This run uses the IHP SG13G2 PDK with a modified .lib file. The gates' delay, capacitance and power values were changed, so the results differ from those of the original IHP SG13G2. The other PDK files (.lef, .gds, wire RC) are unchanged.

<file path="src/rtl/cc_pkg.sv">
// Shared types and default sizes for the cross-correlation pass sequencer.
package cc_pkg;

   typedef enum logic [2:0] {
      ST_IDLE   = 3'd0,
      ST_CLR    = 3'd1,
      ST_ARM    = 3'd2,
      ST_STREAM = 3'd3,
      ST_WAIT   = 3'd4,
      ST_DONE   = 3'd5
   } cc_state_e;

   localparam int CC_NSAMP_DEF   = 12800;
   localparam int CC_ADDR_W_DEF  = 18;
   localparam int CC_LAG_W_DEF   = 10;
   localparam int CC_TIMEOUT_DEF = 65535;
   localparam int CC_SAMP_W      = 16;

endpackage

</file>
<file path="src/rtl/cc_watchdog.sv">
// Saturating up-counter used to bound the wait for the core's completion.
// expired_o rises once the count reaches LIMIT-1 and stays high while held.
module cc_watchdog #(
   parameter int LIMIT = 65535,
   parameter int CNT_W = $clog2(LIMIT + 1)
) (
   input  logic clk,
   input  logic rst_n,
   input  logic clr_i,
   input  logic en_i,
   output logic expired_o
);

   localparam logic [CNT_W-1:0] CNT_LAST = CNT_W'(LIMIT - 1);
   localparam logic [CNT_W-1:0] CNT_MAX  = '1;
   localparam logic [CNT_W-1:0] CNT_ONE  = CNT_W'(1);

   logic [CNT_W-1:0] cnt_q;

   // Count while enabled; stop at all-ones so the counter can never wrap.
   always_ff @(posedge clk or negedge rst_n) begin
      if (!rst_n) begin
         cnt_q <= '0;
      end else if (clr_i) begin
         cnt_q <= '0;
      end else if (en_i && (cnt_q != CNT_MAX)) begin
         cnt_q <= cnt_q + CNT_ONE;
      end
   end

   assign expired_o = (cnt_q >= CNT_LAST);

endmodule

</file>
<file path="src/rtl/cc_sequencer.sv">
// Runs one cross-correlation pass on the cc_1 core: clear, start, stream
// NSAMP sample pairs from the dual sample memories, wait for done under a
// watchdog, then hold the signed lag for the host until acknowledged.
//
//   state  | meaning
//   -------+-----------------------------------------------------------
//   IDLE   | waiting for req; all outputs quiet
//   CLR    | one cycle of cc_rst to the core
//   ARM    | one cycle of cc_start; first memory read (address 0)
//   STREAM | sample k on cc_m0/cc_m1, read address k+1 in flight
//   WAIT   | waiting for cc_done, watchdog running
//   DONE   | result held with res_valid until res_ack
module cc_sequencer
   import cc_pkg::*;
#(
   parameter int NSAMP   = CC_NSAMP_DEF,
   parameter int ADDR_W  = CC_ADDR_W_DEF,
   parameter int LAG_W   = CC_LAG_W_DEF,
   parameter int TIMEOUT = CC_TIMEOUT_DEF
) (
   input  logic                 clk,
   input  logic                 rst_n,
   input  logic                 req,
   output logic                 busy,
   output logic [ADDR_W-1:0]    mem_addr,
   output logic                 mem_en,
   input  logic [CC_SAMP_W-1:0] mem_rd0,
   input  logic [CC_SAMP_W-1:0] mem_rd1,
   output logic                 cc_rst,
   output logic                 cc_start,
   output logic [CC_SAMP_W-1:0] cc_m0,
   output logic [CC_SAMP_W-1:0] cc_m1,
   input  logic                 cc_done,
   input  logic [LAG_W-1:0]     cc_index,
   output logic                 res_valid,
   output logic [LAG_W-1:0]     res_lag,
   output logic                 res_err,
   input  logic                 res_ack
);

   localparam logic [ADDR_W-1:0] K_LAST = ADDR_W'(NSAMP - 1);
   localparam logic [ADDR_W-1:0] K_PEN  = ADDR_W'(NSAMP - 2);
   localparam logic [ADDR_W-1:0] K_ONE  = ADDR_W'(1);
   localparam logic [ADDR_W-1:0] K_TWO  = ADDR_W'(2);

   cc_state_e         state_q;
   logic [ADDR_W-1:0] k_q;
   logic [ADDR_W-1:0] k_d;
   logic [ADDR_W-1:0] addr_d;
   logic [ADDR_W-1:0] mem_addr_q;
   logic              mem_en_q;
   logic              busy_q;
   logic              cc_rst_q;
   logic              cc_start_q;
   logic              res_valid_q;
   logic [LAG_W-1:0]  res_lag_q;
   logic              res_err_q;
   logic              wd_expired;

   // Next sample index and the read address that keeps one read ahead of it.
   assign k_d    = k_q + K_ONE;
   assign addr_d = k_q + K_TWO;

   cc_watchdog #(
      .LIMIT (TIMEOUT)
   ) u_watchdog (
      .clk       (clk),
      .rst_n     (rst_n),
      .clr_i     (state_q != ST_WAIT),
      .en_i      (state_q == ST_WAIT),
      .expired_o (wd_expired)
   );

   // Pass sequencing with every control output registered alongside the state.
   always_ff @(posedge clk or negedge rst_n) begin
      if (!rst_n) begin
         state_q     <= ST_IDLE;
         k_q         <= '0;
         mem_addr_q  <= '0;
         mem_en_q    <= 1'b0;
         busy_q      <= 1'b0;
         cc_rst_q    <= 1'b0;
         cc_start_q  <= 1'b0;
         res_valid_q <= 1'b0;
         res_lag_q   <= '0;
         res_err_q   <= 1'b0;
      end else begin
         cc_rst_q   <= 1'b0;
         cc_start_q <= 1'b0;
         case (state_q)
            ST_IDLE: begin
               if (req) begin
                  state_q   <= ST_CLR;
                  busy_q    <= 1'b1;
                  cc_rst_q  <= 1'b1;
                  res_lag_q <= '0;
                  res_err_q <= 1'b0;
               end
            end
            ST_CLR: begin
               state_q    <= ST_ARM;
               cc_start_q <= 1'b1;
               mem_en_q   <= 1'b1;
               mem_addr_q <= '0;
               k_q        <= '0;
            end
            ST_ARM: begin
               // NSAMP >= 2, so address 1 is always a valid read here.
               state_q    <= ST_STREAM;
               mem_en_q   <= 1'b1;
               mem_addr_q <= K_ONE;
               k_q        <= '0;
            end
            ST_STREAM: begin
               // cc_done is deliberately not looked at until all samples are out.
               if (k_q == K_LAST) begin
                  state_q    <= ST_WAIT;
                  mem_en_q   <= 1'b0;
                  mem_addr_q <= '0;
               end else begin
                  k_q        <= k_d;
                  mem_addr_q <= addr_d;
                  // The read issued in the last sample cycle would be past the end.
                  mem_en_q   <= (k_q != K_PEN);
               end
            end
            ST_WAIT: begin
               if (cc_done) begin
                  state_q     <= ST_DONE;
                  res_valid_q <= 1'b1;
                  res_lag_q   <= cc_index;
                  res_err_q   <= 1'b0;
               end else if (wd_expired) begin
                  state_q     <= ST_DONE;
                  res_valid_q <= 1'b1;
                  res_lag_q   <= '0;
                  res_err_q   <= 1'b1;
               end
            end
            ST_DONE: begin
               // A req arriving with the ack is dropped; the host must re-assert.
               if (res_ack) begin
                  state_q     <= ST_IDLE;
                  res_valid_q <= 1'b0;
                  busy_q      <= 1'b0;
               end
            end
            default: begin
               state_q     <= ST_IDLE;
               busy_q      <= 1'b0;
               mem_en_q    <= 1'b0;
               res_valid_q <= 1'b0;
            end
         endcase
      end
   end

   assign busy      = busy_q;
   assign mem_addr  = mem_addr_q;
   assign mem_en    = mem_en_q;
   assign cc_rst    = cc_rst_q;
   assign cc_start  = cc_start_q;
   assign res_valid = res_valid_q;
   assign res_lag   = res_lag_q;
   assign res_err   = res_err_q;

   // Memory read data reaches the core only while streaming.
   assign cc_m0 = (state_q == ST_STREAM) ? mem_rd0 : '0;
   assign cc_m1 = (state_q == ST_STREAM) ? mem_rd1 : '0;

endmodule

</file>
<file path="config.mk">
export PLATFORM = ihp-sg13g2
export DESIGN_NAME = cc_sequencer
export DESIGN_NICKNAME = d
export VERILOG_FILES = /design/src/rtl/cc_pkg.sv /design/src/rtl/cc_watchdog.sv /design/src/rtl/cc_sequencer.sv
export SDC_FILE = /design/constraint.sdc
export NUM_CORES = 1
export LEC_CHECK = 0
export BUFFER_PORTS_ARGS = -buffer_cell sg13g2_buf_2
export CAP_MARGIN = 20
export CORE_ASPECT_RATIO = 1.5
export CORE_UTILIZATION = 40
export DETAILED_ROUTE_END_ITERATION = 6
export LIB_FILES = /design/modified/sg13g2_stdcell_typ_1p20V_25C.lib
export PLACE_DENSITY_LB_ADDON = 0.05
export SLEW_MARGIN = 25
export SYNTH_ARGS = -nofsm -noshare
export SYNTH_HDL_FRONTEND = slang
export SYNTH_SLANG_ARGS = --single-unit
export TNS_END_PERCENT = 30
</file>
<file path="constraint.sdc">
create_clock -name clk -period 2.3 [get_ports clk]
set_input_delay 0.115 -clock clk [delete_from_list [all_inputs] [get_ports clk]]
set_output_delay 0.115 -clock clk [all_outputs]
set_load 0.01 [all_outputs]
</file>
<file path="ihp-sg13g2_excerpts/config.mk">
# Some lines of ihp-sg13g2/config.mk
# The design's config.mk overrides what is set with ?=.
export DONT_USE_CELLS += \
sg13g2_lgcp_1 \
sg13g2_sighold \
sg13g2_slgcp_1 \
sg13g2_dfrbp_2
export IO_PLACER_V ?= Metal2
export IO_PLACER_H ?= Metal3
export MIN_ROUTING_LAYER    ?= Metal2
export MAX_ROUTING_LAYER    ?= Metal5
</file>
<file path="ihp-sg13g2_excerpts/tech.lef">
# Some lines of ihp-sg13g2/lef/sg13g2_tech.lef
LAYER Metal1
  TYPE ROUTING ;
  DIRECTION HORIZONTAL ;
  PITCH 0.42 ;
  WIDTH 0.16 ;
END Metal1
LAYER Metal2
  TYPE ROUTING ;
  DIRECTION VERTICAL ;
  PITCH 0.48 ;
  WIDTH 0.20 ;
END Metal2
LAYER Metal3
  TYPE ROUTING ;
  DIRECTION HORIZONTAL ;
  PITCH 0.42 ;
  WIDTH 0.20 ;
END Metal3
LAYER Metal4
  TYPE ROUTING ;
  DIRECTION VERTICAL ;
  PITCH 0.48 ;
  WIDTH 0.20 ;
END Metal4
LAYER Metal5
  TYPE ROUTING ;
  DIRECTION HORIZONTAL ;
  PITCH 0.42 ;
  WIDTH 0.20 ;
END Metal5
# Some lines of ihp-sg13g2/lef/sg13g2_stdcell.lef
SITE CoreSite
  CLASS CORE ;
  SIZE 0.48 BY 3.78 ;
END CoreSite
</file>
<file path="ihp-sg13g2_excerpts/setRC.tcl">
# Some lines of ihp-sg13g2/setRC.tcl
# Resistance in kohm and capacitance in pF, per um of wire. Final timing uses extracted values instead.
set_layer_rc -layer Metal2 -resistance 2.53519E-03 -capacitance 1.69121E-04
set_layer_rc -layer Metal3 -resistance 1.54329E-03 -capacitance 1.82832E-04
set_layer_rc -layer Metal4 -resistance 6.31424E-04 -capacitance 1.66454E-04
set_layer_rc -layer Metal5 -resistance 6.84051E-04 -capacitance 8.57431E-05
set_wire_rc -signal -resistance 2.07259E-03 -capacitance 1.73072E-04
set_wire_rc -clock -resistance 2.48603E-03 -capacitance 1.44812E-04
</file>
<file path="ihp-sg13g2_excerpts/modified/cells.lib">
/* modified .lib: these are not the original PDK's values */
/* Excerpt of the modified library that the flow read. Cells: for some kinds of gate, the type with
   the most instances after synthesis of run 1. Some cells of the worst setup path after synthesis
   of run 1 are included. Delay tables are given for some arcs of that path, cut to the rows and
   columns near its slews and loads. Where several tables fit an arc's edges, the slowest sets its
   delay; tables that set no delay on this path are left out. The other tables are samples, cut to
   their first index points. Everything else is left out. */
/* /design/modified/sg13g2_stdcell_typ_1p20V_25C.lib (modified) */
library (sg13g2_stdcell_typ_1p20V_25C) {
  delay_model : table_lookup;
  capacitive_load_unit (1,pf);
  leakage_power_unit : "1pW";
  time_unit : "1ns";
  voltage_unit : "1V";
  nom_voltage : 1.2;
  power_lut_template (POWER_7x7ds1) {
    variable_1 : input_transition_time;
    variable_2 : total_output_net_capacitance;
  }
  lu_table_template (TIMING_DELAY_7x7ds1) {
    variable_1 : input_net_transition;
    variable_2 : total_output_net_capacitance;
  }
  power_lut_template (passive_POWER_7x1ds1) {
    variable_1 : input_transition_time;
  }
  cell (sg13g2_a21oi_2) {
    area : 14.5152;
    pin (Y) {
      direction : "output";
      function : "!((A1*A2)+B1)";
      timing () {
        related_pin : "B1";
        timing_sense : negative_unate;
        timing_type : combinational;
        when : "(A1 * !A2)";
        cell_fall (TIMING_DELAY_7x7ds1) {
          index_1 ("0.0186, 0.0966");
          index_2 ("0.001, 0.0468");
          values ( \
            "0.0352715, 0.130081", \
            "0.0694538, 0.211179" \
          );
        }
      }
    }
    pin (A1) {
      direction : "input";
      capacitance : 0.00633621;
    }
    pin (A2) {
      direction : "input";
      capacitance : 0.00662751;
    }
    pin (B1) {
      direction : "input";
      capacitance : 0.00614772;
    }
  }
  cell (sg13g2_a22oi_1) {
    area : 10.8486;
    cell_leakage_power : 265.232;
    pin (Y) {
      direction : "output";
      function : "!((A1*A2)+(B1*B2))";
    }
    pin (A1) {
      direction : "input";
      capacitance : 0.00338293;
    }
    pin (A2) {
      direction : "input";
      capacitance : 0.0033743;
    }
    pin (B1) {
      direction : "input";
      capacitance : 0.00331128;
    }
    pin (B2) {
      direction : "input";
      capacitance : 0.00328678;
    }
  }
  cell (sg13g2_and2_1) {
    area : 9.072;
    cell_leakage_power : 253.202;
    pin (X) {
      direction : "output";
      function : "(A*B)";
      timing () {
        related_pin : "A";
        timing_sense : positive_unate;
        timing_type : combinational;
        cell_rise (TIMING_DELAY_7x7ds1) {
          index_1 ("0.0186, 0.0966, 0.174");
          index_2 ("0.001, 0.0234");
          values ( \
            "0.0934795, 0.190466", \
            "0.138867, 0.237225", \
            "0.168652, 0.268175" \
          );
        }
      }
      internal_power () {
        related_pin : "B";
        rise_power (POWER_7x7ds1) {
          index_1 ("0.0186, 0.0966, 0.174");
          index_2 ("0.001, 0.0234");
          values ( \
            "0.0100123, 0.010528", \
            "0.00969643, 0.0101581", \
            "0.00963889, 0.0100237" \
          );
        }
      }
    }
    pin (A) {
      direction : "input";
      capacitance : 0.00302565;
    }
    pin (B) {
      direction : "input";
      capacitance : 0.00301798;
    }
  }
  cell (sg13g2_buf_1) {
    area : 7.2576;
    cell_leakage_power : 146.722;
    pin (X) {
      direction : "output";
      function : "A";
    }
    pin (A) {
      direction : "input";
      capacitance : 0.00203705;
    }
  }
  cell (sg13g2_buf_8) {
    area : 23.5872;
    pin (X) {
      direction : "output";
      function : "A";
      timing () {
        related_pin : "A";
        timing_sense : positive_unate;
        timing_type : combinational;
        cell_rise (TIMING_DELAY_7x7ds1) {
          index_1 ("0.174, 0.3294");
          index_2 ("0.001, 0.1872");
          values ( \
            "0.196338, 0.322465", \
            "0.255381, 0.388916" \
          );
        }
      }
    }
    pin (A) {
      direction : "input";
      capacitance : 0.0077092;
    }
  }
  cell (sg13g2_dfrbpq_1) {
    area : 48.9888;
    cell_leakage_power : 847.457;
    pin (Q) {
      direction : "output";
      function : "IQ";
      timing () {
        related_pin : "CLK";
        timing_sense : non_unate;
        timing_type : rising_edge;
        cell_fall (TIMING_DELAY_7x7ds1) {
          index_1 ("0.0186, 0.0966");
          index_2 ("0.0234, 0.039, 0.0648");
          values ( \
            "0.288583, 0.336349, 0.415185", \
            "0.340657, 0.388612, 0.467407" \
          );
        }
      }
    }
    pin (CLK) {
      direction : "input";
      capacitance : 0.0026035;
      internal_power () {
        rise_power (passive_POWER_7x1ds1) {
          index_1 ("0.0186, 0.0966");
          values ( \
            "0.0167911, 0.016204" \
          );
        }
      }
    }
    pin (D) {
      direction : "input";
      capacitance : 0.00133444;
    }
    pin (RESET_B) {
      direction : "input";
      capacitance : 0.00478146;
    }
    ff (IQ,IQN) {
      clear : "RESET_B'";
      clocked_on : "CLK";
      next_state : "D";
    }
  }
  cell (sg13g2_inv_1) {
    area : 5.4432;
    cell_leakage_power : 92.6147;
    pin (Y) {
      direction : "output";
      function : "!(A)";
      timing () {
        related_pin : "A";
        timing_sense : negative_unate;
        timing_type : combinational;
        cell_rise (TIMING_DELAY_7x7ds1) {
          index_1 ("0.0186, 0.0966");
          index_2 ("0.001, 0.0234");
          values ( \
            "0.0357826, 0.147721", \
            "0.0693101, 0.221639" \
          );
        }
      }
    }
    pin (A) {
      direction : "input";
      capacitance : 0.0031542;
    }
  }
  cell (sg13g2_nand2_1) {
    area : 7.2576;
    cell_leakage_power : 125.118;
    pin (Y) {
      direction : "output";
      function : "!(A*B)";
    }
    pin (A) {
      direction : "input";
      capacitance : 0.00253962;
    }
    pin (B) {
      direction : "input";
      capacitance : 0.00262075;
    }
  }
  cell (sg13g2_nand4_1) {
    area : 10.8864;
    pin (Y) {
      direction : "output";
      function : "!(A*B*C*D)";
      timing () {
        related_pin : "D";
        timing_sense : negative_unate;
        timing_type : combinational;
        cell_fall (TIMING_DELAY_7x7ds1) {
          index_1 ("0.0966, 0.174, 0.3294");
          index_2 ("0.001, 0.0234");
          values ( \
            "0.158839, 0.423378", \
            "0.18469, 0.457617", \
            "0.222635, 0.516862" \
          );
        }
      }
    }
    pin (A) {
      direction : "input";
      capacitance : 0.00252651;
    }
    pin (B) {
      direction : "input";
      capacitance : 0.0026491;
    }
    pin (C) {
      direction : "input";
      capacitance : 0.00266558;
    }
    pin (D) {
      direction : "input";
      capacitance : 0.00263942;
    }
  }
  cell (sg13g2_nor2_1) {
    area : 7.2576;
    cell_leakage_power : 168.335;
    pin (Y) {
      direction : "output";
      function : "!(A+B)";
    }
    pin (A) {
      direction : "input";
      capacitance : 0.0031319;
    }
    pin (B) {
      direction : "input";
      capacitance : 0.00300663;
    }
  }
  cell (sg13g2_nor4_2) {
    area : 21.7728;
    pin (Y) {
      direction : "output";
      function : "!(A+B+C+D)";
      timing () {
        related_pin : "B";
        timing_sense : negative_unate;
        timing_type : combinational;
        cell_rise (TIMING_DELAY_7x7ds1) {
          index_1 ("0.0966, 0.174, 0.3294");
          index_2 ("0.001, 0.0468, 0.078");
          values ( \
            "0.246414, 0.762788, 1.10852", \
            "0.277291, 0.802496, 1.14896", \
            "0.319835, 0.877791, 1.22612" \
          );
        }
      }
    }
    pin (A) {
      direction : "input";
      capacitance : 0.00593165;
    }
    pin (B) {
      direction : "input";
      capacitance : 0.00588867;
    }
    pin (C) {
      direction : "input";
      capacitance : 0.00584222;
    }
    pin (D) {
      direction : "input";
      capacitance : 0.00569999;
    }
  }
  cell (sg13g2_o21ai_1) {
    area : 9.072;
    cell_leakage_power : 203.89;
    pin (Y) {
      direction : "output";
      function : "!((A1+A2)*B1)";
      timing () {
        related_pin : "A2";
        timing_sense : negative_unate;
        timing_type : combinational;
        cell_rise (TIMING_DELAY_7x7ds1) {
          index_1 ("0.0966, 0.174, 0.3294");
          index_2 ("0.001, 0.0234, 0.039");
          values ( \
            "0.105477, 0.30239, 0.431659", \
            "0.13025, 0.344154, 0.473948", \
            "0.165991, 0.42179, 0.559234" \
          );
        }
      }
      internal_power () {
        related_pin : "B1";
        rise_power (POWER_7x7ds1) {
          index_1 ("0.0186, 0.0966, 0.174");
          index_2 ("0.001, 0.0234, 0.039");
          values ( \
            "0.00277909, 0.00362184, 0.00360933", \
            "0.00252741, 0.00323452, 0.00329847", \
            "0.00277073, 0.00299714, 0.0032209" \
          );
        }
      }
    }
    pin (A1) {
      direction : "input";
      capacitance : 0.00377614;
    }
    pin (A2) {
      direction : "input";
      capacitance : 0.00374147;
    }
    pin (B1) {
      direction : "input";
      capacitance : 0.00359479;
    }
  }
  cell (sg13g2_or3_2) {
    area : 14.5152;
    cell_leakage_power : 245.354;
    pin (X) {
      direction : "output";
      function : "(A+B+C)";
      timing () {
        related_pin : "A";
        timing_sense : positive_unate;
        timing_type : combinational;
        cell_rise (TIMING_DELAY_7x7ds1) {
          index_1 ("0.0186, 0.0966");
          index_2 ("0.001, 0.0468, 0.078");
          values ( \
            "0.135533, 0.269589, 0.349536", \
            "0.215206, 0.350548, 0.430264" \
          );
        }
      }
    }
    pin (A) {
      direction : "input";
      capacitance : 0.00243055;
    }
    pin (B) {
      direction : "input";
      capacitance : 0.00237025;
    }
    pin (C) {
      direction : "input";
      capacitance : 0.00225291;
    }
  }
  cell (sg13g2_xnor2_1) {
    area : 14.5152;
    cell_leakage_power : 229.825;
    pin (Y) {
      direction : "output";
      function : "!(A^B)";
      timing () {
        related_pin : "A";
        timing_sense : non_unate;
        timing_type : combinational;
        cell_rise (TIMING_DELAY_7x7ds1) {
          index_1 ("0.0186, 0.0966, 0.174");
          index_2 ("0.001, 0.0234, 0.039");
          values ( \
            "0.0728908, 0.249796, 0.370305", \
            "0.109797, 0.292901, 0.413898", \
            "0.132723, 0.330132, 0.452174" \
          );
        }
      }
    }
    pin (A) {
      direction : "input";
      capacitance : 0.00517205;
    }
    pin (B) {
      direction : "input";
      capacitance : 0.00468125;
    }
  }
}
</file>
# results with the modified .lib
Cells and area after synthesis of run 1, for the excerpt's cell types
{ "synth_cells_by_type": {"columns": ["cell_type", "count", "area_um2"], "rows": [
  ["dfrbpq_1", 71, 3478.2],
  ["and2_1", 42, 381.0],
  ["inv_1", 35, 190.5],
  ["o21ai_1", 30, 272.2],
  ["nand2_1", 25, 181.4],
  ["a22oi_1", 23, 249.5],
  ["nor2_1", 19, 137.9],
  ["xnor2_1", 14, 203.2],
  ["nand4_1", 12, 130.6],
  ["buf_1", 7, 50.8],
  ["buf_8", 4, 94.3],
  ["or3_2", 4, 58.1],
  ["a21oi_2", 3, 43.5],
  ["nor4_2", 2, 43.5],
  ["other types (19)", 111, 1184.8],
  ["total", 402, 6699.7]
]} }

Worst setup path after synthesis of run 1, arc by arc
No wires, ideal clock.
{ "synth_launch": {"path_kind": "flip-flop to flip-flop", "launch_clock_arrival_ns": 0.0000} }
{ "synth_path_arcs": {"columns": ["cell_type", "pins", "edges", "input_transition_ns", "load_pF", "arc_delay_ns"], "rows": [
  ["dfrbpq_1", "CLK->Q", "rise->fall", 0.0000, 0.0242, 0.2786],
  ["nor4_2", "B->Y", "fall->rise", 0.1118, 0.0028, 0.2722],
  ["nand4_1", "D->Y", "rise->fall", 0.1728, 0.0162, 0.3697],
  ["o21ai_1", "A2->Y", "fall->rise", 0.3125, 0.0150, 0.3190],
  ["buf_8", "A->X", "rise->rise", 0.2646, 0.0418, 0.2593],
  ["a21oi_2", "B1->Y", "rise->fall", 0.0740, 0.0028, 0.0646],
  ["a21o_1", "B1->X", "fall->fall", 0.0952, 0.0013, 0.2164]
]} }
{ "synth_capture": {"arrival_ns": 1.7799, "required_ns": 2.1266, "path_slack_ns": 0.3468} }

# results with the modified .lib
==> results of run 1 <==
[area by class of cell]
cell class | instances | area (sq um) | area share [%]
clock buffer | 26 | 831 | 9.12
inverter | 35 | 191 | 2.09
sequential | 71 | 3480 | 38.2
multi-input combinational | 277 | 2810 | 30.8
timing repair buffer | 192 | 1810 | 19.8
[stage by stage]
| step | setup WS, ns | power, mW | util [%] | cells |
|---|---|---|---|---|
| 2_1_floorplan | 0.347 | 2.57 | - | 402 |
| 3_3_place_gp | 0.111 | 2.66 | 48.9 | 556 |
| 3_5_place_dp | 0.0840 | 2.67 | 48.9 | 556 |
| 4_1_cts | 0.0408 | 4.77 | 55.6 | 596 |
| 5_1_grt | 0.00399 | 4.83 | 56.0 | 601 |
| 6_report | 0.136 | 4.74 | 56.0 | 601 |
[cells in the mapped netlist, types with 4 or more instances]
cell      count
dfrbpq_1     71
and2_1       42
inv_1        35
o21ai_1      30
nand2_1      25
a22oi_1      23
nand3_1      22
a21oi_1      19
nor2_1       19
xnor2_1      14
nand4_1      12
nor3_1       12
xor2_1        9
a21o_1        7
buf_1         7
nor2b_1       7
and4_1        5
buf_4         5
buf_8         4
nand2b_1      4
nor2_2        4
or3_2         4
[per-layer routing]
| layer | share of wire [%] | wire [um] | up-vias |
|---|---|---|---|
| Metal4 | 1.6 | 249 | 2 |
| Metal3 | 34 | 5360 | 61 |
| Metal2 | 64 | 10200 | 1599 |
| Metal1 | - | - | 1825 |
| Metal5 | 0.0063 | 1 | - |
[power groups by stage]
stage               clock, mW  combinational (mW)  sequential, mW
global route             2.18               0.154            2.50
finish                   2.10               0.144            2.50
detailed placement          0               0.128            2.54
floorplan                   0              0.0284            2.54
global placement            0               0.126            2.54
CTS                      2.13               0.146            2.50
[cell families (layout without fill, tap and decap cells)]
kind of cell | after synthesis | in the layout | share of synthesized area, %
flops | 71 | 71 | 51.9
xor+xnor | 23 | 23 | 4.98
compound gates | 82 | 82 | 12.3
simple gates | 172 | 172 | 24.3
buf+inv | 54 | 253 | 6.50
[flip-flops by register name, summed over array words and instances, names as in the netlist]
signal	count
k_q	18
mem_addr	18
res_valid	1
cc_start	1
u_watchdog.cnt_q	16
mem_en	1
busy	1
cc_rst	1
res_lag	10
state_q	3
res_err	1
[critical path: cells and delay by family, from the launching register on]
kind            cells  cell delay [ns]
compound gates      1             0.14
simple gates        3             0.94
flops               1             0.32
buf+inv             2             0.55
[worst paths after layout]
| path | slack [ns] | cells after the start | from | to |
|---|---|---|---|---|
| worst max-delay path | 0.14 | 6 | u_watchdog.cnt_q[10] | u_watchdog.cnt_q[2] |
| worst max register to register | 0.14 | 6 | u_watchdog.cnt_q[10] | u_watchdog.cnt_q[2] |
| worst min register to register | 0.40 | 2 | mem_addr[1] | mem_addr[1] |
| worst min-delay path | 0.03 | 3 | req | cc_rst |
| min in group asynchronous | 0.61 | 2 | rst_n | res_lag[2] |
| max in group asynchronous | 0.82 | 4 | rst_n | mem_addr[3] |
[repair_timing]
| action | in CTS | in global routing |
|---|---|---|
| pin swaps | 0 | 3 |
| hold endpoints to repair | 13 | 0 |
| setup endpoints to repair | 32 | 47 |
| hold buffers | 12 | 0 |
| setup buffers | 2 | 5 |
| gates resized for setup | 10 | 5 |
==> metrics.txt, run 1 <==
clock tree from TritonCTS done; switching part of the total 9.66%; synth unique cells 33; H-tree level count 4; Hold Path Class input pin to flop; Max stage delay on crit path 0.37 ns; initial antenna violation count 0; first-pass GRT wire length 24,400 um; Hold WS 0.0278 ns; die width 141 um; fin crit period 2.16 ns; Logic pwr share 3.0%; Synth area leader dfrbpq_1; grt total ovfl 0; total via count in the routed design 3,487; Post-synth top flop dfrbpq_1; Iter 0 DRT Violations 167; Clock Pin Slew Worst Setup and Hold Paths 0.05 ns; setup TNS 0 ns; #FFs+latches synth 71; vias in the first global route 3,470; ranking of synthesized cells by area dfrbpq_1, and2_1, o21ai_1; most frequent cells in the layout buf_2, dfrbpq_1, buf_1, and2_1, inv_1; CP Class flop to flop; f_max 0.462 GHz; worst clock skew 0.00588 ns; clk sink count 71; Peak VDD IR 0.00771 V; Worst Path Max Fanout 6; layout cell share with drive strength beyond 1 29.3%; post-synthesis sequential area ratio 51.9%; ANT nets after route 0; MaxCap Viol Count 0; nature of the critical path startpoint flop; Reg power frac 52.7%; P_int 4.28 mW; Req. time, crit path 2.58 ns; Clock Latency Late Sink 0.50 ns; Via-to-Cell Ratio 5.80; relative slew slack 84.2%; measured slew at the worst slew-check pin 0.395 ns; Starting Density 41.1%; largest net degree at the start of global routing 17; CP Data Arrival Time 2.45 ns; Post-DP HPWL 12,400 um; Max Root-Sink Buffers 2; # port buffers 112; part of the power in the clock network 44.2%; nets 641; Leakage 599 nW; commonest non-fill, non-tap cell in the layout buf_2; Area Growth Syn to Fin 36.0%; crit-path cells nand4_1 > buf_1 > nor3_2 > buf_2 > a21oi_1 > nor3_1; PwrDens 520 nW/um^2; die area 27,200 sq um; Num CTS Buffers 17; num rows 41; RSZ-0062 raised after global routing no; Ant. Diodes 0; GR peak layer Metal2; switching pwr 0.458 mW; Slowest-stage cell, CP nor3_2; RePlAce Congestion 0.488; status finished, violations left; DRC violations left 0; Synth top area share 51.9%; Metal3 Use GR 10.2%; max-fanout violation count 1; total core area 16,300 sq um; Avg Inst Size Synth 16.7 sq um; Metal2 GRT Util 24.4%; global-route usage over all layers 8.18%; Metal4 usage 0%; wire per inst 26.3 um; Syn Inst Count 402; Routed WL 15,800 um; Die Y 194 um; Design Area, Final 9120 sq um; syn nets 449; clock root buffer buf_8; final slew viol count 0; failing checks max-fanout violations; Area after DPL 7970 sq um; drt pass-1 iters 4; TAP cells 0; Yosys Warn Count 1; Hold Vio Cnt, Final 0; fillers 919; Worst setup EP type flop; synthesized area 6700 sq um; IO Count 113; setup violators final 0; fin crit share 94.1%
(Power assumes the default switching activity.)
==> inputs of run 2 (changes only) <==
--- a/config.mk
+++ b/config.mk
@@ -7,7 +7,6 @@
 export LEC_CHECK = 0
 export BUFFER_PORTS_ARGS = -buffer_cell sg13g2_buf_2
 export CAP_MARGIN = 20
-export CORE_ASPECT_RATIO = 1.5
 export CORE_UTILIZATION = 40
 export DETAILED_ROUTE_END_ITERATION = 6
 export LIB_FILES = /design/modified/sg13g2_stdcell_typ_1p20V_25C.lib
# results with the modified .lib
==> metrics.txt, run 2 (synthesized netlist as in run 1, its figures left out) <==
Clock Pin Slew Worst Setup and Hold Paths 0.06 ns; H-tree level count 4; wire per inst 23.5 um; CP Data Arrival Time 2.56 ns; first-pass GRT wire length 22,200 um; R2R Setup Slk 0.14 ns; largest net degree at the start of global routing 17; Area Growth Syn to Fin 31.4%; Starting Density 41.6%; worst clock skew 0.00796 ns; clock root buffer buf_4; total core area 16,100 sq um; # port buffers 112; fin crit period 2.16 ns; DRC violations left 0; Worst setup EP type flop; crit-path cells nor4_2 > nand4_1 > buf_1 > o21ai_1 > buf_4 > a21oi_2 > a21o_1; max-fanout violation count 1; nature of the critical path startpoint flop; RePlAce Congestion 0.508; Num CTS Buffers 17; Slowest-stage cell, CP nand4_1; die width 164 um; vias in the first global route 3,542; Req. time, crit path 2.71 ns; nets 645; Peak VDD IR 0.0145 V; Worst path depth 7; Max stage delay on crit path 0.37 ns; setup violators final 0; Hold Vio Cnt, Final 0; reg2reg path depth 7; clk sink count 71; CP Capture Point k_q[13]; global-route usage over all layers 7.28%; f_max 0.464 GHz; Worst Path Buf+Inv 2; Worst Path Max Fanout 5; RSZ-0062 raised after global routing yes; die area 27,000 sq um; setup ws final 0.144 ns; Metal3 Use GR 12.1%; Metal2 WL 7840 um; fin crit share 93.7%; layout cell share with drive strength beyond 1 29.1%; clock tree from TritonCTS done; num rows 33; Iter 0 DRT Violations 118; MaxCap Viol Count 0; TAP cells 0; measured slew at the worst slew-check pin 0.390 ns; Metal4 WL 49 um; Max Root-Sink Buffers 2; Ant. Diodes 0; Post-DP HPWL 11,100 um; wire length on Metal3 6330 um; commonest non-fill, non-tap cell in the layout buf_2; initial antenna violation count 0; GR peak layer Metal2; Metal4 usage 0%; status finished, violations left; worst reg2reg path endpoint k_q[13]; total via count in the routed design 3,343; drt pass-1 iters 4; pre-CTS WS 0.114 ns; ANT nets after route 0; final slew viol count 0; fillers 905; setup TNS 0 ns; Via-to-Cell Ratio 5.53; PwrDens 440 nW/um^2; Hold Path Class flop to flop; grt total ovfl 0; Clock Latency Late Sink 0.57 ns; IO Count 113; Metal2 GRT Util 17.6%; Routed WL 14,200 um; CP Class flop to flop; Die Y 164 um; crit-path leading delay family simple AND/OR/NAND/NOR gates; most frequent cells in the layout buf_2, dfrbpq_1, buf_1, and2_1, inv_1; reg2reg start k_q[9]; failing checks max-fanout violations; relative slew slack 84.4%; Worst Setup SP k_q[9]; Leakage 599 nW
## run 2: repair_timing
| item | 4_1_cts | 5_1_grt |
|---|---|---|
| hold buffers | 14 | 0 |
| gates resized for setup | 6 | 14 |
| endpoints found under the hold margin | 17 | 0 |
| setup buffers | 1 | 4 |
| endpoints found under the setup margin | 32 | 60 |
| pin swaps | 0 | 6 |
## run 2: worst register-to-register path: stages (launching register included)
cell and delay, ns:
dfrbpq_1 0.27, nor4_2 0.27, nand4_1 0.37, buf_1 0.25, o21ai_1 0.22, buf_4 0.31
a21oi_2 0.08, a21o_1 0.23
## run 2: per-stage QoR
stage,power [mW],cell area [sq um],util [%],hold WS (ns),cells
after floorplan,2.57,6700,-,0.249,402
after global placement,2.67,7980,49.5,0.387,559
after detailed placement,2.67,7990,49.6,0.391,560
after CTS,3.90,8720,54.1,0.416,601
after global routing,3.97,8800,54.6,0.444,605
final,3.88,8800,54.6,0.405,605
## run 2: metal layers
layer   part of all wire, %  vias up
Metal1                    -     1827
Metal5                    0        -
Metal2                   55     1498
Metal3                   45       18
Metal4                 0.34        0
## run 2: power breakdown
group          total (mW)  switching, mW  internal, mW
sequential           2.49        0.00308          2.49
combinational       0.149         0.0512        0.0980
clock                1.23          0.325         0.908
## run 2: how the worst min path moves through the flow
stage,cells after the start,endpoint,startpoint
3_3_place_gp,2,mem_addr[1],mem_addr[1]
6_report,2,mem_addr[1],mem_addr[1]
4_1_cts,2,mem_addr[1],mem_addr[1]
5_1_grt,4,res_lag[6],cc_index[6]
2_1_floorplan,0,busy,rst_n
3_5_place_dp,2,mem_addr[1],mem_addr[1]
## run 2: area by class of cell
type	count	area (sq um)	share of cell area, %
clock buffer	26	474	5.38
inverter	35	191	2.16
multi-input combinational	277	2790	31.7
sequential	71	3480	39.5
timing repair buffer	196	1860	21.2
==> inputs of run 3 (changes only) <==
--- a/config.mk
+++ b/config.mk
@@ -11,6 +11,7 @@
 export DETAILED_ROUTE_END_ITERATION = 6
 export LIB_FILES = /design/modified/sg13g2_stdcell_typ_1p20V_25C.lib
 export PLACE_DENSITY_LB_ADDON = 0.05
+export REMOVE_ABC_BUFFERS = 1
 export SLEW_MARGIN = 25
 export SYNTH_ARGS = -nofsm -noshare
 export SYNTH_HDL_FRONTEND = slang
# results with the modified .lib
==> metrics.txt, run 3 (synthesized netlist as in run 1, its figures left out) <==
Area Growth Syn to Fin 31.1%; nets 640; Slowest-stage cell, CP dfrbpq_2; global-route usage over all layers 7.35%; # port buffers 112; largest net degree at the start of global routing 17; Num CTS Buffers 17; setup TNS 0 ns; ANT nets after route 0; Worst setup EP type output pin; max-fanout violation count 1; worst hold start mem_addr[5]; wire per inst 24.2 um; most frequent cells in the layout buf_2, dfrbpq_1, buf_1, and2_1, inv_1; num rows 33; layout cell share with drive strength beyond 1 28.5%; worst clock skew 0.00975 ns; Hold WS 0.408 ns; RePlAce Congestion 0.521; die width 164 um; grt total ovfl 0; Max Root-Sink Buffers 2; Max stage delay on crit path 0.30 ns; drt pass-1 iters 4; first-pass GRT wire length 22,400 um; PwrDens 442 nW/um^2; clock tree from TritonCTS done; total core area 16,100 sq um; fin crit share 93.6%; RSZ-0062 raised after global routing yes; Die Y 164 um; failing checks max-fanout violations; CP Data Arrival Time 2.04 ns; Worst Hold Depth 2; CP Class flop to output pin; relative slew slack 77.3%; DRC violations left 0; total via count in the routed design 3,371; Ant. Diodes 0; Peak VDD IR 0.0112 V; Iter 0 DRT Violations 135; reg2reg start k_q[9]; Routed WL 14,500 um; Hold Crit Endpoint mem_addr[5]; clock root buffer buf_4; clk sink count 71; fin crit period 2.15 ns; initial antenna violation count 0; Hold Path Class flop to flop; Critical Path Most Common Cell buf_8; reg2reg path depth 5; Starting Density 41.6%; H-tree level count 4; die area 27,000 sq um; Req. time, crit path 2.18 ns; Clock Pin Slew Worst Setup and Hold Paths 0.06 ns; status finished, violations left; Hold Vio Cnt, Final 0; Final Power 3.88 mW; measured slew at the worst slew-check pin 0.569 ns; crit-path cells nor2b_2 > and2_2 > buf_8 > buf_16 > buf_8 > and2_1 > buf_2; f_max 0.464 GHz; MaxCap Viol Count 0; Leakage 597 nW; vias in the first global route 3,401; IO Count 113; worst reg2reg path endpoint state_q[0]; TAP cells 0; Worst Path Max Fanout 8; R2R Setup Slk 0.16 ns; setup violators final 0; nature of the critical path startpoint flop; Post-DP HPWL 11,300 um; Clock Latency Late Sink 0.57 ns; final slew viol count 0; Via-to-Cell Ratio 5.62; commonest non-fill, non-tap cell in the layout buf_2
[run 3: worst max-delay path, delay by kind of cell, from the launching register on]
kind                   cells  cell delay [ns]
AND/OR/NAND/NOR            3             0.59
buffers and inverters      4             0.58
flip-flops                 1             0.30
[run 3: per-layer routing]
| metal | up-vias | wire (um) | track usage, % |
|---|---|---|---|
| Metal1 | 1821 | - | - |
| Metal2 | 1513 | 8800 | 20.0 |
| Metal3 | 35 | 5520 | 10.4 |
| Metal4 | 2 | 183 | 0 |
| Metal5 | - | 0 | 0 |
[run 3: metrics by stage]
stage	util, %	instances	setup WS [ns]	instance area, sq um
floorplan	-	383	-0.311	6460
global placement	49.2	553	0.0600	7920
detailed placement	49.2	553	0.0803	7920
CTS	53.7	594	0.0139	8650
global route	54.5	600	-0.0606	8780
finish	54.5	600	0.147	8780
[run 3: final cells by class]
type	instances	area [sq um]
clock buffers	26	474
multi-input cells	277	2800
inverters	35	191
repair buffers	191	1840
flip-flops and latches	71	3480
fillers	924	7320
[run 3: worst max-delay path by stage]
stage | start | end | slack, ns | cells past startpoint
2_1_floorplan | state_q[0] | mem_addr[14] | -0.31 | 5
3_3_place_gp | k_q[4] | k_q[14] | 0.06 | 6
3_5_place_dp | k_q[4] | k_q[11] | 0.08 | 6
4_1_cts | state_q[0] | cc_m0[5] | 0.01 | 7
5_1_grt | u_watchdog.cnt_q[5] | u_watchdog.cnt_q[7] | -0.06 | 6
6_report | state_q[0] | cc_m1[7] | 0.15 | 7
[run 3: what timing repair did]
action	CTS	global route
endpoints found under the setup margin	31	42
setup buffers	1	6
gates resized for setup	6	9
hold buffers	14	0
pin swaps	0	3
endpoints found under the hold margin	18	0
[run 3: power breakdown]
group | total (mW) | switching (mW) | internal, mW
clock | 1.24 | 0.330 | 0.909
sequential | 2.49 | 0.00347 | 2.49
combinational | 0.147 | 0.0510 | 0.0953
total | 3.88 | 0.384 | 3.49
